[config.mk]
export PLATFORM = ihp-sg13g2
export DESIGN_NAME = alu_pipe_mon_flat
export DESIGN_NICKNAME = d
export VERILOG_FILES = /design/src/rtl/alu_pkg.sv /design/src/rtl/alu_pipe_mon_if.sv /design/src/rtl/alu_core.sv /design/src/rtl/alu_pipe_mon.sv /design/src/flat_wrapper.sv
export SDC_FILE = /design/constraint.sdc
export NUM_CORES = 1
export LEC_CHECK = 0
export BUFFER_PORTS_ARGS = -buffer_cell sg13g2_buf_2
export CORE_MARGIN = 20
export CORE_UTILIZATION = 60
export CTS_CLUSTER_DIAMETER = 120
export DETAILED_ROUTE_END_ITERATION = 6
export PLACE_DENSITY_LB_ADDON = 0.2
export SYNTH_ARGS = -nofsm -noshare
export SYNTH_HDL_FRONTEND = slang
export SYNTH_SLANG_ARGS = --single-unit
[constraint.sdc]
create_clock -name clk -period 3 [get_ports clk]
set_input_delay 0.15 -clock clk [delete_from_list [all_inputs] [get_ports clk]]
set_output_delay 0.15 -clock clk [all_outputs]
set_load 0.05 [all_outputs]
[src/rtl/alu_pkg.sv]
// rtl/alu_pkg.sv - shared op encodings and status-flag struct for the ALU pipeline
package alu_pkg;

    typedef enum logic [2:0] {
        OP_ADD = 3'b000,
        OP_SUB = 3'b001,
        OP_AND = 3'b010,
        OP_OR  = 3'b011,
        OP_XOR = 3'b100,
        OP_SHL = 3'b101,
        OP_SHR = 3'b110,
        OP_LTU = 3'b111
    } alu_op_t;

    typedef struct packed {
        logic carry;
        logic zero;
        logic ovf;
    } alu_flags_t;

endpackage

[src/rtl/alu_pipe_mon_if.sv]
// rtl/alu_pipe_mon_if.sv - operand/result handshake and rare-counter bundle
// slave  : the pipeline side (alu_pipe_mon)
// master : the side that offers operands and consumes results
interface alu_pipe_mon_if #(
    parameter int WIDTH = 8,
    parameter int CNTW  = 16
);
    logic             in_valid;
    logic             in_ready;
    logic [WIDTH-1:0] a;
    logic [WIDTH-1:0] b;
    logic [2:0]       op;
    logic             out_valid;
    logic             out_ready;
    logic [WIDTH-1:0] result;
    logic             carry;
    logic             zero;
    logic             ovf;
    logic             out_rare;
    logic             cnt_clr;
    logic [CNTW-1:0]  rare_cnt;

    modport slave (
        input  in_valid, a, b, op, out_ready, cnt_clr,
        output in_ready, out_valid, result, carry, zero, ovf, out_rare, rare_cnt
    );

    modport master (
        output in_valid, a, b, op, out_ready, cnt_clr,
        input  in_ready, out_valid, result, carry, zero, ovf, out_rare, rare_cnt
    );
endinterface

[src/rtl/alu_core.sv]
// rtl/alu_core.sv - combinational ALU: result and carry/zero/ovf flags
// a_i, b_i  : operands
// op_i      : operation select (alu_op_t encoding)
// result_o  : result modulo 2^WIDTH
// flags_o   : carry (add carry-out / sub borrow), zero, ovf (add/sub signed overflow)
module alu_core
    import alu_pkg::*;
#(
    parameter int WIDTH = 8
) (
    input  logic [WIDTH-1:0] a_i,
    input  logic [WIDTH-1:0] b_i,
    input  logic [2:0]       op_i,
    output logic [WIDTH-1:0] result_o,
    output alu_flags_t       flags_o
);
    localparam int SHW = $clog2(WIDTH);

    logic [WIDTH:0]   sum_w;
    logic [WIDTH:0]   diff_w;
    logic [SHW-1:0]   shamt;

    assign sum_w  = {1'b0, a_i} + {1'b0, b_i};
    // Top bit of the widened difference is the unsigned borrow (a < b).
    assign diff_w = {1'b0, a_i} - {1'b0, b_i};
    assign shamt  = b_i[SHW-1:0];

    always_comb begin
        result_o      = '0;
        flags_o.carry = 1'b0;
        flags_o.ovf   = 1'b0;
        unique case (alu_op_t'(op_i))
            OP_ADD: begin
                result_o      = sum_w[WIDTH-1:0];
                flags_o.carry = sum_w[WIDTH];
                flags_o.ovf   = (a_i[WIDTH-1] == b_i[WIDTH-1]) &&
                                (sum_w[WIDTH-1] != a_i[WIDTH-1]);
            end
            OP_SUB: begin
                result_o      = diff_w[WIDTH-1:0];
                flags_o.carry = diff_w[WIDTH];
                flags_o.ovf   = (a_i[WIDTH-1] != b_i[WIDTH-1]) &&
                                (diff_w[WIDTH-1] != a_i[WIDTH-1]);
            end
            OP_AND: result_o = a_i & b_i;
            OP_OR:  result_o = a_i | b_i;
            OP_XOR: result_o = a_i ^ b_i;
            OP_SHL: result_o = a_i << shamt;
            OP_SHR: result_o = a_i >> shamt;
            OP_LTU: result_o[0] = (a_i < b_i);
            default: result_o = '0;
        endcase
        flags_o.zero = (result_o == '0);
    end
endmodule

[src/rtl/alu_pipe_mon.sv]
// rtl/alu_pipe_mon.sv - two-stage valid/ready ALU pipeline with all-ones operand monitor
// clk    : rising-edge clock
// rst_n  : asynchronous active-low reset
// bus    : slave side of alu_pipe_mon_if (operand beat in, result beat out,
//          out_rare tag, cnt_clr / rare_cnt saturating monitor counter)
module alu_pipe_mon
    import alu_pkg::*;
#(
    parameter int WIDTH = 8,
    parameter int CNTW  = 16
) (
    input  logic          clk,
    input  logic          rst_n,
    alu_pipe_mon_if.slave bus
);
    localparam logic [WIDTH-1:0] ONES    = '1;
    localparam logic [CNTW-1:0]  CNT_MAX = '1;

    // S1: operand/op register
    logic             s1_valid_q, s1_valid_d;
    logic [WIDTH-1:0] s1_a_q, s1_a_d;
    logic [WIDTH-1:0] s1_b_q, s1_b_d;
    logic [2:0]       s1_op_q, s1_op_d;
    logic             s1_rare_q, s1_rare_d;

    // S2: result/flags register
    logic             s2_valid_q, s2_valid_d;
    logic [WIDTH-1:0] s2_result_q, s2_result_d;
    alu_flags_t       s2_flags_q, s2_flags_d;
    logic             s2_rare_q, s2_rare_d;

    logic [CNTW-1:0]  cnt_q, cnt_d;

    logic             s1_adv;
    logic             in_ready;
    logic             accept;
    logic             in_rare;
    logic [WIDTH-1:0] core_result;
    alu_flags_t       core_flags;

    alu_core #(.WIDTH(WIDTH)) u_core (
        .a_i      (s1_a_q),
        .b_i      (s1_b_q),
        .op_i     (s1_op_q),
        .result_o (core_result),
        .flags_o  (core_flags)
    );

    // in_ready depends only on stage state and out_ready, never on in_valid.
    assign s1_adv   = !s2_valid_q || bus.out_ready;
    assign in_ready = !s1_valid_q || s1_adv;
    assign accept   = bus.in_valid && in_ready;
    assign in_rare  = (bus.a == ONES) && (bus.b == ONES);

    always_comb begin
        s1_valid_d  = s1_valid_q;
        s1_a_d      = s1_a_q;
        s1_b_d      = s1_b_q;
        s1_op_d     = s1_op_q;
        s1_rare_d   = s1_rare_q;
        s2_valid_d  = s2_valid_q;
        s2_result_d = s2_result_q;
        s2_flags_d  = s2_flags_q;
        s2_rare_d   = s2_rare_q;
        cnt_d       = cnt_q;

        if (in_ready) begin
            s1_valid_d = bus.in_valid;
        end
        if (accept) begin
            s1_a_d    = bus.a;
            s1_b_d    = bus.b;
            s1_op_d   = bus.op;
            s1_rare_d = in_rare;
        end

        // S2 data only changes when a real beat moves in, so a stalled
        // result stays put and an emptied stage keeps its last value.
        if (s1_adv) begin
            s2_valid_d = s1_valid_q;
            if (s1_valid_q) begin
                s2_result_d = core_result;
                s2_flags_d  = core_flags;
                s2_rare_d   = s1_rare_q;
            end
        end

        if (bus.cnt_clr) begin
            cnt_d = '0;
        end else if (accept && in_rare && (cnt_q != CNT_MAX)) begin
            cnt_d = cnt_q + CNTW'(1);
        end
    end

    always_ff @(posedge clk or negedge rst_n) begin
        if (!rst_n) begin
            s1_valid_q  <= 1'b0;
            s1_a_q      <= '0;
            s1_b_q      <= '0;
            s1_op_q     <= '0;
            s1_rare_q   <= 1'b0;
            s2_valid_q  <= 1'b0;
            s2_result_q <= '0;
            s2_flags_q  <= '0;
            s2_rare_q   <= 1'b0;
            cnt_q       <= '0;
        end else begin
            s1_valid_q  <= s1_valid_d;
            s1_a_q      <= s1_a_d;
            s1_b_q      <= s1_b_d;
            s1_op_q     <= s1_op_d;
            s1_rare_q   <= s1_rare_d;
            s2_valid_q  <= s2_valid_d;
            s2_result_q <= s2_result_d;
            s2_flags_q  <= s2_flags_d;
            s2_rare_q   <= s2_rare_d;
            cnt_q       <= cnt_d;
        end
    end

    assign bus.in_ready  = in_ready;
    assign bus.out_valid = s2_valid_q;
    assign bus.result    = s2_result_q;
    assign bus.carry     = s2_flags_q.carry;
    assign bus.zero      = s2_flags_q.zero;
    assign bus.ovf       = s2_flags_q.ovf;
    assign bus.out_rare  = s2_rare_q;
    assign bus.rare_cnt  = cnt_q;
endmodule

[src/flat_wrapper.sv]
// flat-port wrapper written by rule: the top's interface ports become plain ports
module alu_pipe_mon_flat import alu_pkg::*;
#(
    parameter int WIDTH = 8,
    parameter int CNTW  = 16
)
  (clk, rst_n, bus_in_valid, bus_a, bus_b, bus_op, bus_out_ready, bus_cnt_clr, bus_in_ready, bus_out_valid, bus_result, bus_carry, bus_zero, bus_ovf, bus_out_rare, bus_rare_cnt);
  alu_pipe_mon_if #(.WIDTH(WIDTH), .CNTW(CNTW)) bus_i ();
  input  logic clk;
  input  logic rst_n;
  input wire logic [$bits(bus_i.in_valid)-1:0] bus_in_valid;
  input wire logic [$bits(bus_i.a)-1:0] bus_a;
  input wire logic [$bits(bus_i.b)-1:0] bus_b;
  input wire logic [$bits(bus_i.op)-1:0] bus_op;
  input wire logic [$bits(bus_i.out_ready)-1:0] bus_out_ready;
  input wire logic [$bits(bus_i.cnt_clr)-1:0] bus_cnt_clr;
  output wire logic [$bits(bus_i.in_ready)-1:0] bus_in_ready;
  output wire logic [$bits(bus_i.out_valid)-1:0] bus_out_valid;
  output wire logic [$bits(bus_i.result)-1:0] bus_result;
  output wire logic [$bits(bus_i.carry)-1:0] bus_carry;
  output wire logic [$bits(bus_i.zero)-1:0] bus_zero;
  output wire logic [$bits(bus_i.ovf)-1:0] bus_ovf;
  output wire logic [$bits(bus_i.out_rare)-1:0] bus_out_rare;
  output wire logic [$bits(bus_i.rare_cnt)-1:0] bus_rare_cnt;
  assign bus_i.in_valid = bus_in_valid;
  assign bus_i.a = bus_a;
  assign bus_i.b = bus_b;
  assign bus_i.op = bus_op;
  assign bus_i.out_ready = bus_out_ready;
  assign bus_i.cnt_clr = bus_cnt_clr;
  assign bus_in_ready = bus_i.in_ready;
  assign bus_out_valid = bus_i.out_valid;
  assign bus_result = bus_i.result;
  assign bus_carry = bus_i.carry;
  assign bus_zero = bus_i.zero;
  assign bus_ovf = bus_i.ovf;
  assign bus_out_rare = bus_i.out_rare;
  assign bus_rare_cnt = bus_i.rare_cnt;
  alu_pipe_mon #(.WIDTH(WIDTH), .CNTW(CNTW)) u_core (.clk(clk), .rst_n(rst_n), .bus(bus_i));
endmodule
==> results of run 1 <==
## routing by layer
metal | share of wire (%) | up-vias | track usage [%] | wire length [um]
Metal5 | 0.41 | - | 0 | 58
Metal4 | 5.5 | 8 | 0.0862 | 771
Metal1 | - | 1818 | - | -
Metal2 | 49 | 1622 | 23.0 | 6950
Metal3 | 45 | 161 | 14.6 | 6310
## worst reg2reg max path: stages (launching register included)
cell and delay [ns]:
dfrbpq_1 0.25, buf_1 0.20, buf_1 0.20, buf_1 0.18, xnor2_1 0.15, a21o_1 0.14
a22oi_1 0.07, a221oi_1 0.22, and4_1 0.20, nand4_1 0.11, o21ai_1 0.10
## flip-flops by register name, summed over array words and instances, names as in the netlist
name and flops:
u_core.s1_op_q 3, u_core.s1_valid_q 1, u_core.s1_a_q 8, u_core.bus.out_rare 1, u_core.bus.carry 1, u_core.bus.zero 1, u_core.bus.result 8, u_core.bus.ovf 1
u_core.bus.rare_cnt 16, u_core.s1_rare_q 1, u_core.bus.out_valid 1, u_core.s1_b_q 8
## cells by family (layout without fill, tap and decap cells)
group	Yosys count	in the layout	share of synthesized area, %
mux	38	38	10.7
compound gates	94	94	14.3
flops	50	50	36.1
buf+inv	52	127	6.22
xor+xnor	24	24	5.13
simple gates	208	208	27.6
## final timing paths
kind                       cells past startpoint                      end                 start
max                                           10          u_core.bus.zero      u_core.s1_b_q[1]
min                                            2  u_core.bus.rare_cnt[15]           bus_cnt_clr
max reg2reg                                   10          u_core.bus.zero      u_core.s1_b_q[1]
min reg2reg                                    2     u_core.bus.result[3]  u_core.bus.result[3]
max in group asynchronous                      4         u_core.s1_b_q[2]                 rst_n
min in group asynchronous                      1   u_core.bus.rare_cnt[4]                 rst_n
## power by group
| part | switching [mW] | internal [mW] |
|---|---|---|
| registers | 0.0483 | 1.00 |
| clock network | 0.154 | 0.117 |
| logic | 0.424 | 0.271 |
## area by class of cell
class / instances / area (um^2) / area share [%]
timing repair buffer: 98 / 807 / 10.9
inverter: 14 / 79.8 / 1.08
clock buffer: 9 / 131 / 1.76
sequential: 50 / 2450 / 33.0
multi-input combinational: 364 / 3920 / 52.8
clock inverter: 6 / 32.7 / 0.440
## per-stage QoR
| stage | power (mW) | utilization, % | instance area, um^2 |
|---|---|---|---|
| finish | 2.02 | 68.6 | 7420 |
| floorplan | 1.58 | - | 6790 |
| global route | 2.11 | 68.6 | 7420 |
| detailed placement | 1.74 | 67.1 | 7260 |
| CTS | 2.01 | 68.6 | 7420 |
| global placement | 1.73 | 67.1 | 7260 |
## cells in the final DEF (no fill, tap or decap), types with 4 or more instances in the layout
cell      instances
a21o_1            8
a21oi_1          17
a221oi_1         10
a22oi_1          16
and2_1           15
and4_1            4
buf_1            45
buf_2            53
buf_4             9
dfrbpq_1         50
inv_1            18
mux2_1           36
nand2_1          46
nand2b_1         15
nand3_1          16
nand3b_1          4
nand4_1          11
nor2_1           37
nor2b_1          19
nor3_1           17
nor4_1            5
o21ai_1          42
or2_1             5
or3_1             5
xnor2_1          11
xor2_1           13
==> impl_results.md, run 1 <==
- Status: finished clean
- # hold bufs at CTS: 0
- Die width: 146 um
- Top delay family on crit path: buffers and inverters
- DIE AREA: 21400 um^2
- Routed Antenna Nets: 0
- CP Cell Sequence: buf_1, buf_1, buf_1, xnor2_1, a21o_1, a22oi_1, a221oi_1, and4_1, nand4_1, o21ai_1
- Dpl ws: 1.12 ns
- Largest stage delay, worst path: 0.25 ns
- Total GRT Usage: 9.16%
- Synth area leaders: dfrbpq_1 36%, mux2_1 9.6%, o21ai_1 5.6%
- Routed WL: 14100 um
- Fraction of the yosys area taken by sequential cells: 36.1%
- Synth top cells by count: 50 x dfrbpq_1, 46 x nand2_1, 42 x o21ai_1, 37 x nor2_1, 36 x mux2_1
- Worst hold-check slack: 0.0723 ns
- Top cell type's share of synthesized area: 36.1%
- Final min period: 1.94 ns
- CTS Buf Count: 9
- Post-CTS Repair Setup Buffers: 0
- Final hold vios: 0
- TritonCTS clock tree: done
- Maximum clock rate: 515 MHz
- Hold Path Class: input port to flip-flop
- Global-route wire length before repair: 22900 um
- DR DRC count: 0
- Ys Warns: 1
- Crit path top cell by count: buf_1
- Post-synthesis average cell area: 14.6 um^2
- NumNets Final: 561
- Slew margin rel.: 74.9%
- Fillers: 560
- Max_cap viols: 0
- Initial antenna violation count: 0
- Number of global-route vias before repair: 3590
- Setup crit start kind: flip-flop
- CP endpoint kind: flip-flop
- Cell count after synthesis: 466
- Tapcells: 0
- WS Path Type: flip-flop to flip-flop
- Netlist cell types: 36
- IO Pins: 54
- CP max FO: 8
- Overflow after GRT: 0
- Chip height: 146 um
- Placed Cells: 526
- Setup ws final: 1.06 ns
- Largest net degree at the start of global routing: 9
- PostCTS Resize Cnt: 0
- Row cnt: 27
- Post-synth top flop: dfrbpq_1
- Clk pin slew, worst setup/hold paths: 0.05 ns
- Vias: 3609
- Seq cells post-synth: 50
- Worst Tran Pin Value: 0.630 ns
- VDD IR max: 4.54 mV
- Worst path slowest cell: dfrbpq_1
- Vias per inst: 6.67
- PwrDens: 272 nW/um^2
- Placer Congestion: 0.546
- Worst EP arrival: 2.05 ns
- Core area: 10800 um^2
- Req. time, crit path: 3.10 ns
- Setup Skew: 0.0128 ns
- CTS root buf: buf_4
- RSZ-0062 raised after global routing: no
- H-tree depth: 3
- Routed wire length per instance: 26.0 um
- Clock latency on the worst-skew pair: 0.23 ns
- R2r setup slk: 1.06 ns
- Finished Layout Cells: 541
- Fin. max-slew vios: 0
- HPWL reported at the end of detailed placement: 11300 um
- Most numerous cell in the Yosys netlist: dfrbpq_1
- Syn nets: 490
- Buf/Inv on CP: 3
- # port buffers: 53
- Initial Util: 62.8%
- Clock sink count: 50
- Share of layout cells above drive strength 1: 13.1%
- LEAKAGE: 246 nW
- Layout overhead on the synthesized area: 9.24%
- Drt first pass iters: 4
- Synth Cell Area: 6790 um^2
- Ant diodes: 0
- Clk buf depth: 2
- Most area-hungry cell type in the Yosys netlist: dfrbpq_1
- Setup violators final: 0
- Drt initial violations: 348
- Final period util: 64.7%
- Max-fanout violation count: 0
- Setup_tns: 0 ns
Note: power is estimated with default switching activity, not from simulation.
==> inputs of run 2 (changes only) <==
CORE_UTILIZATION = 59   (was 60)
clock period = 1.8 ns   (was 3 ns; I/O delays follow)
==> impl_results.md, run 2 (synthesized netlist as in run 1, its figures left out) <==
- CP endpoint kind: flip-flop
- Fillers: 544
- Flop pwr share: 52.2%
- Clk pin slew, worst setup/hold paths: 0.05 ns
- NumNets Final: 578
- Sw power: 1.04 mW
- IO Pins: 54
- Worst EP arrival: 1.83 ns
- Die width: 147 um
- Drt initial violations: 309
- CP max FO: 8
- Commonest non-fill, non-tap cells in the layout: 58 x buf_2, 52 x buf_1, 49 x dfrbpq_1, 45 x nand2_1, 42 x o21ai_1
- Req. time, crit path: 1.92 ns
- Hold Path Class: input port to flip-flop
- Gate power share: 34.8%
- Setup ws final: 0.0859 ns
- Routed wire length per instance: 25.5 um
- Final hold vios: 0
- Setup crit start kind: flip-flop
- Final period util: 95.2%
- H-tree depth: 3
- Max_cap viols: 0
- WL Metal4: 844 um
- Clock share of power: 13.0%
- CTS root buf: buf_4
- Maximum clock rate: 583 MHz
- Row cnt: 27
- CTS Buf Count: 9
- Internal Power: 2.35 mW
- # port buffers: 53
- TritonCTS clock tree: done
- Dpl ws: 0.0942 ns
- Metal2 Routed Length: 6980 um
- Fin. max-slew vios: 0
- Slew margin rel.: 89.2%
- Commonest non-fill, non-tap cell in the layout: buf_2
- DIE AREA: 21700 um^2
- Ant diodes: 0
- Overflow after GRT: 0
- Worst Tran Pin Value: 0.270 ns
- Global-route wire length before repair: 22700 um
- Worst Reg2Reg Path Length in Cells: 10
- WS Path Type: flip-flop to flip-flop
- Chip height: 147 um
- VDD IR max: 5.76 mV
- LEAKAGE: 247 nW
- Setup_tns: 0 ns
- RSZ-0062 raised after global routing: yes
- Total GRT Usage: 9.00%
- Flip-flop count of the largest register after layout: 16
- RR Startpoint: u_core.s1_a_q[1]
- Max Used Layer: Metal5
- Vias per inst: 6.56
- Terminus of the critical flop-to-flop path: u_core.bus.ovf
- Drt first pass iters: 4
- Clk buf depth: 2
- Initial antenna violation count: 0
- Largest net degree at the start of global routing: 9
- R2r setup slk: 0.09 ns
- Power Total: 3.38 mW
- Tapcells: 0
- Vias: 3660
- Clock latency on the worst-skew pair: 0.23 ns
- Number of global-route vias before repair: 3651
- Worst hold path depth: 2
- Initial Util: 62.2%
- HPWL reported at the end of detailed placement: 11600 um
- Core area: 10900 um^2
- Setup violators final: 0
- Setup Skew: 0.00929 ns
- Clock sink count: 50
- Metal3 wire len: 6360 um
- Share of layout cells above drive strength 1: 14.5%
- Switching share of power: 30.6%
- Placer Congestion: 0.525
- DR DRC count: 0
- Hold EP: u_core.s1_op_q[1]
- Routed WL: 14200 um
- Layout overhead on the synthesized area: 11.9%
- Status: finished clean
- Hold wc startpoint: bus_op[1]
- Max-fanout violation count: 0
- Final min period: 1.71 ns
- Routed Antenna Nets: 0
- PwrDens: 445 nW/um^2
-- run 2: changes by cell type in the layout (fill, tap and decap cells not counted), sizes merged --
cell,delta
buf,+15
dlygate4sd3,+2
-- run 2: cell type report --
type,instances,area (um^2),area share [%]
Timing Repair Buffer,115,980,12.9
Clock buffer,9,131,1.72
Multi-Input combinational cell,364,3930,51.7
Sequential cell,50,2450,32.3
Inverter,14,79.8,1.05
Clock inverter,6,32.7,0.430
-- run 2: per-layer routing --
metal | vias to the layer above | global-route usage, %
Metal5 | - | 0
Metal4 | 2 | 0.514
Metal3 | 134 | 14.2
Metal2 | 1666 | 22.3
Metal1 | 1858 | -
-- run 2: timing repair --
action | 4_1_cts | 5_1_grt
hold buffers | 0 | 2
hold endpoints to repair | 0 | 5
gates resized for setup | 0 | 6
endpoints found under the setup margin | 0 | 3
setup buffers | 0 | 2
-- run 2: through the flow --
stage	cells	utilization, %	hold slack, ns	instance area [um^2]
2_1_floorplan	466	-	0.187	6790
3_3_place_gp	539	67.4	0.253	7370
3_5_place_dp	539	67.4	0.258	7370
4_1_cts	554	68.9	0.00316	7530
5_1_grt	558	69.6	0.0252	7600
6_report	558	69.6	0.0508	7600
-- run 2: how the worst max path moves through the flow --
stage / to / depth (start not counted) / slack (ns) / from
6_report: u_core.bus.ovf / 10 / 0.09 / u_core.s1_a_q[1]
5_1_grt: u_core.bus.zero / 10 / -0.01 / u_core.s1_a_q[0]
4_1_cts: u_core.bus.zero / 10 / 0.09 / u_core.s1_b_q[0]
3_5_place_dp: u_core.bus.zero / 10 / 0.09 / u_core.s1_b_q[0]
3_3_place_gp: u_core.bus.ovf / 10 / 0.11 / u_core.s1_a_q[2]
2_1_floorplan: u_core.bus.rare_cnt[9] / 9 / 0.17 / u_core.bus.out_valid
-- run 2: power by group through the flow --
stage	Combinational, mW	Sequential, mW	Clock (mW)
after floorplan	0.764	1.87	0
after global placement	1.13	1.78	0
after detailed placement	1.14	1.78	0
after CTS	1.15	1.76	0.453
after global routing	1.27	1.78	0.497
final	1.18	1.76	0.441
-- run 2: worst max-delay path, stage by stage (launching register included) --
cell	delay (ns)
dfrbpq_1	0.25
a21o_1	0.18
and3_2	0.13
nor4_2	0.13
buf_1	0.13
nor4_1	0.05
or3_1	0.19
a22oi_1	0.17
mux2_1	0.20
a21oi_1	0.07
a21o_1	0.09
==> inputs of run 3 (changes only) <==
ABC_AREA = 0   (was not set)
CORE_ASPECT_RATIO = 0.8   (was not set)
==> impl_results.md, run 3 (synthesized netlist as in run 1, its figures left out) <==
- Drt initial violations: 418
- Tapcells: 0
- DIE AREA: 21800 um^2
- Flip-flop count of the largest register after layout: 16
- Fillers: 519
- H-tree depth: 3
- Worst EP arrival: 1.86 ns
- WS Path Type: flip-flop to flip-flop
- R2r setup slk: 0.05 ns
- Core area: 10800 um^2
- Max_cap viols: 0
- Worst Tran Pin Value: 0.296 ns
- Placed Cells: 542
- Total GRT Usage: 9.55%
- Worst hold-check slack: 0.0330 ns
- CP endpoint kind: flip-flop
- Fin util: 70.6%
- Finished Layout Cells: 566
- Final period util: 97.2%
- CP max FO: 8
- Commonest non-fill, non-tap cells in the layout: 60 x buf_2, 60 x buf_1, 46 x nand2_1, 43 x dfrbpq_1, 42 x o21ai_1
- Final min period: 1.75 ns
- Drt first pass iters: 4
- Max-fanout violation count: 0
- Setup crit start kind: flip-flop
- Setup Skew: 0.0109 ns
- DR DRC count: 0
- Largest net degree at the start of global routing: 9
- Row cnt: 24
- Worst Reg2Reg Path Length in Cells: 9
- Routed Antenna Nets: 0
- Slew margin rel.: 88.2%
- Final hold vios: 0
- RR Startpoint: u_core.s1_b_q[1]
- Global-route wire length before repair: 23900 um
- # port buffers: 53
- Layout overhead on the synthesized area: 12.7%
- Initial antenna violation count: 0
- Die width: 160 um
- Ant diodes: 0
- Routed WL: 15500 um
- Initial Util: 62.7%
- Clock latency on the worst-skew pair: 0.24 ns
- Status: finished clean
- Chip height: 136 um
- Worst Setup EP: u_core.bus.zero
- Clk pin slew, worst setup/hold paths: 0.06 ns
- Vias: 3814
- WL Metal4: 1090 um
- TritonCTS clock tree: done
- Metal3 wire len: 7230 um
- PwrDens: 452 nW/um^2
- VDD IR max: 7.98 mV
- Req. time, crit path: 1.91 ns
- HPWL reported at the end of detailed placement: 12500 um
- CTS root buf: buf_4
- Clock sink count: 50
- Placer Congestion: 0.585
- Hold Path Class: input port to flip-flop
- Fin. max-slew vios: 0
- Vias per inst: 6.74
- Maximum clock rate: 571 MHz
- CTS Buf Count: 9
- Metal2 Routed Length: 7140 um
- CP Launch Point: u_core.s1_b_q[1]
- Share of layout cells above drive strength 1: 15.4%
- Clk buf depth: 2
- Setup violators final: 0
- Routed wire length per instance: 27.4 um
- LEAKAGE: 241 nW
- Overflow after GRT: 0
- Terminus of the critical flop-to-flop path: u_core.bus.zero
- Number of global-route vias before repair: 3723
- NumNets Final: 586
- IO Pins: 54
## run 3: cell types whose count changed in the layout (fill, tap and decap cells not counted)
| cell | change |
|---|---|
| buf_4 | -2 |
| inv_2 | +1 |
| buf_1 | +8 |
| inv_1 | -1 |
| nand2_2 | -1 |
| nand2_1 | +1 |
| dfrbpq_1 | -6 |
| buf_2 | +2 |
| dfrbpq_2 | +6 |
## run 3: worst min-delay path by stage
stage	startpoint	to	slack [ns]	cells past startpoint
2_1_floorplan	rst_n	u_core.bus.carry	0.19	0
3_3_place_gp	bus_cnt_clr	u_core.bus.rare_cnt[4]	0.24	2
3_5_place_dp	bus_cnt_clr	u_core.bus.rare_cnt[1]	0.25	2
4_1_cts	bus_in_valid	u_core.s1_valid_q	0.005	2
5_1_grt	bus_op[1]	u_core.s1_op_q[1]	0.01	2
6_report	bus_op[1]	u_core.s1_op_q[1]	0.03	2
## run 3: layout make-up
type | instances | area, um^2 | area share [%]
clock inverter | 6 | 32.7 | 0.427
multi-input combinational | 364 | 3920 | 51.2
clock buffer | 9 | 131 | 1.71
inverter | 14 | 81.6 | 1.07
sequential | 50 | 2460 | 32.2
timing repair buffer | 123 | 1030 | 13.4
## run 3: layer usage
layer	vias to the layer above	track usage (%)	part of all wire (%)
Metal5	-	0	0.32
Metal4	12	0.412	7.0
Metal3	219	15.7	47
Metal2	1710	23.1	46
Metal1	1873	-	-
## run 3: what timing repair did
action / 4_1_cts / 5_1_grt
setup buffers: 0 / 7
hold endpoints to repair: 3 / 1
endpoints found under the setup margin: 0 / 4
hold buffers: 1 / 1
resized for setup: 0 / 14
## run 3: per-stage QoR
stage	instance area, um^2	TNS, ns	total power, mW	setup WS (ns)
2_1_floorplan	6790	0	2.63	0.171
3_3_place_gp	7380	0	2.93	0.0892
3_5_place_dp	7380	0	2.96	0.0588
4_1_cts	7560	0	3.40	0.0366
5_1_grt	7660	-0.0147	3.60	-0.00803
6_report	7660	0	3.46	0.0500
## run 3: report_power, final
group          internal, mW  switching [mW]  total [mW]
clock network         0.195           0.258       0.453
registers              1.68          0.0977        1.78
logic                 0.496           0.735        1.23
total                  2.37            1.09        3.46
## run 3: worst max-delay path, cell delays in order (launching register included)
cell,delay (ns)
dfrbpq_2,0.26
buf_1,0.17
buf_1,0.14
xnor2_1,0.16
a21o_1,0.15
a22oi_1,0.09
a221oi_1,0.22
and4_1,0.21
nand4_1,0.12
o21ai_1,0.10
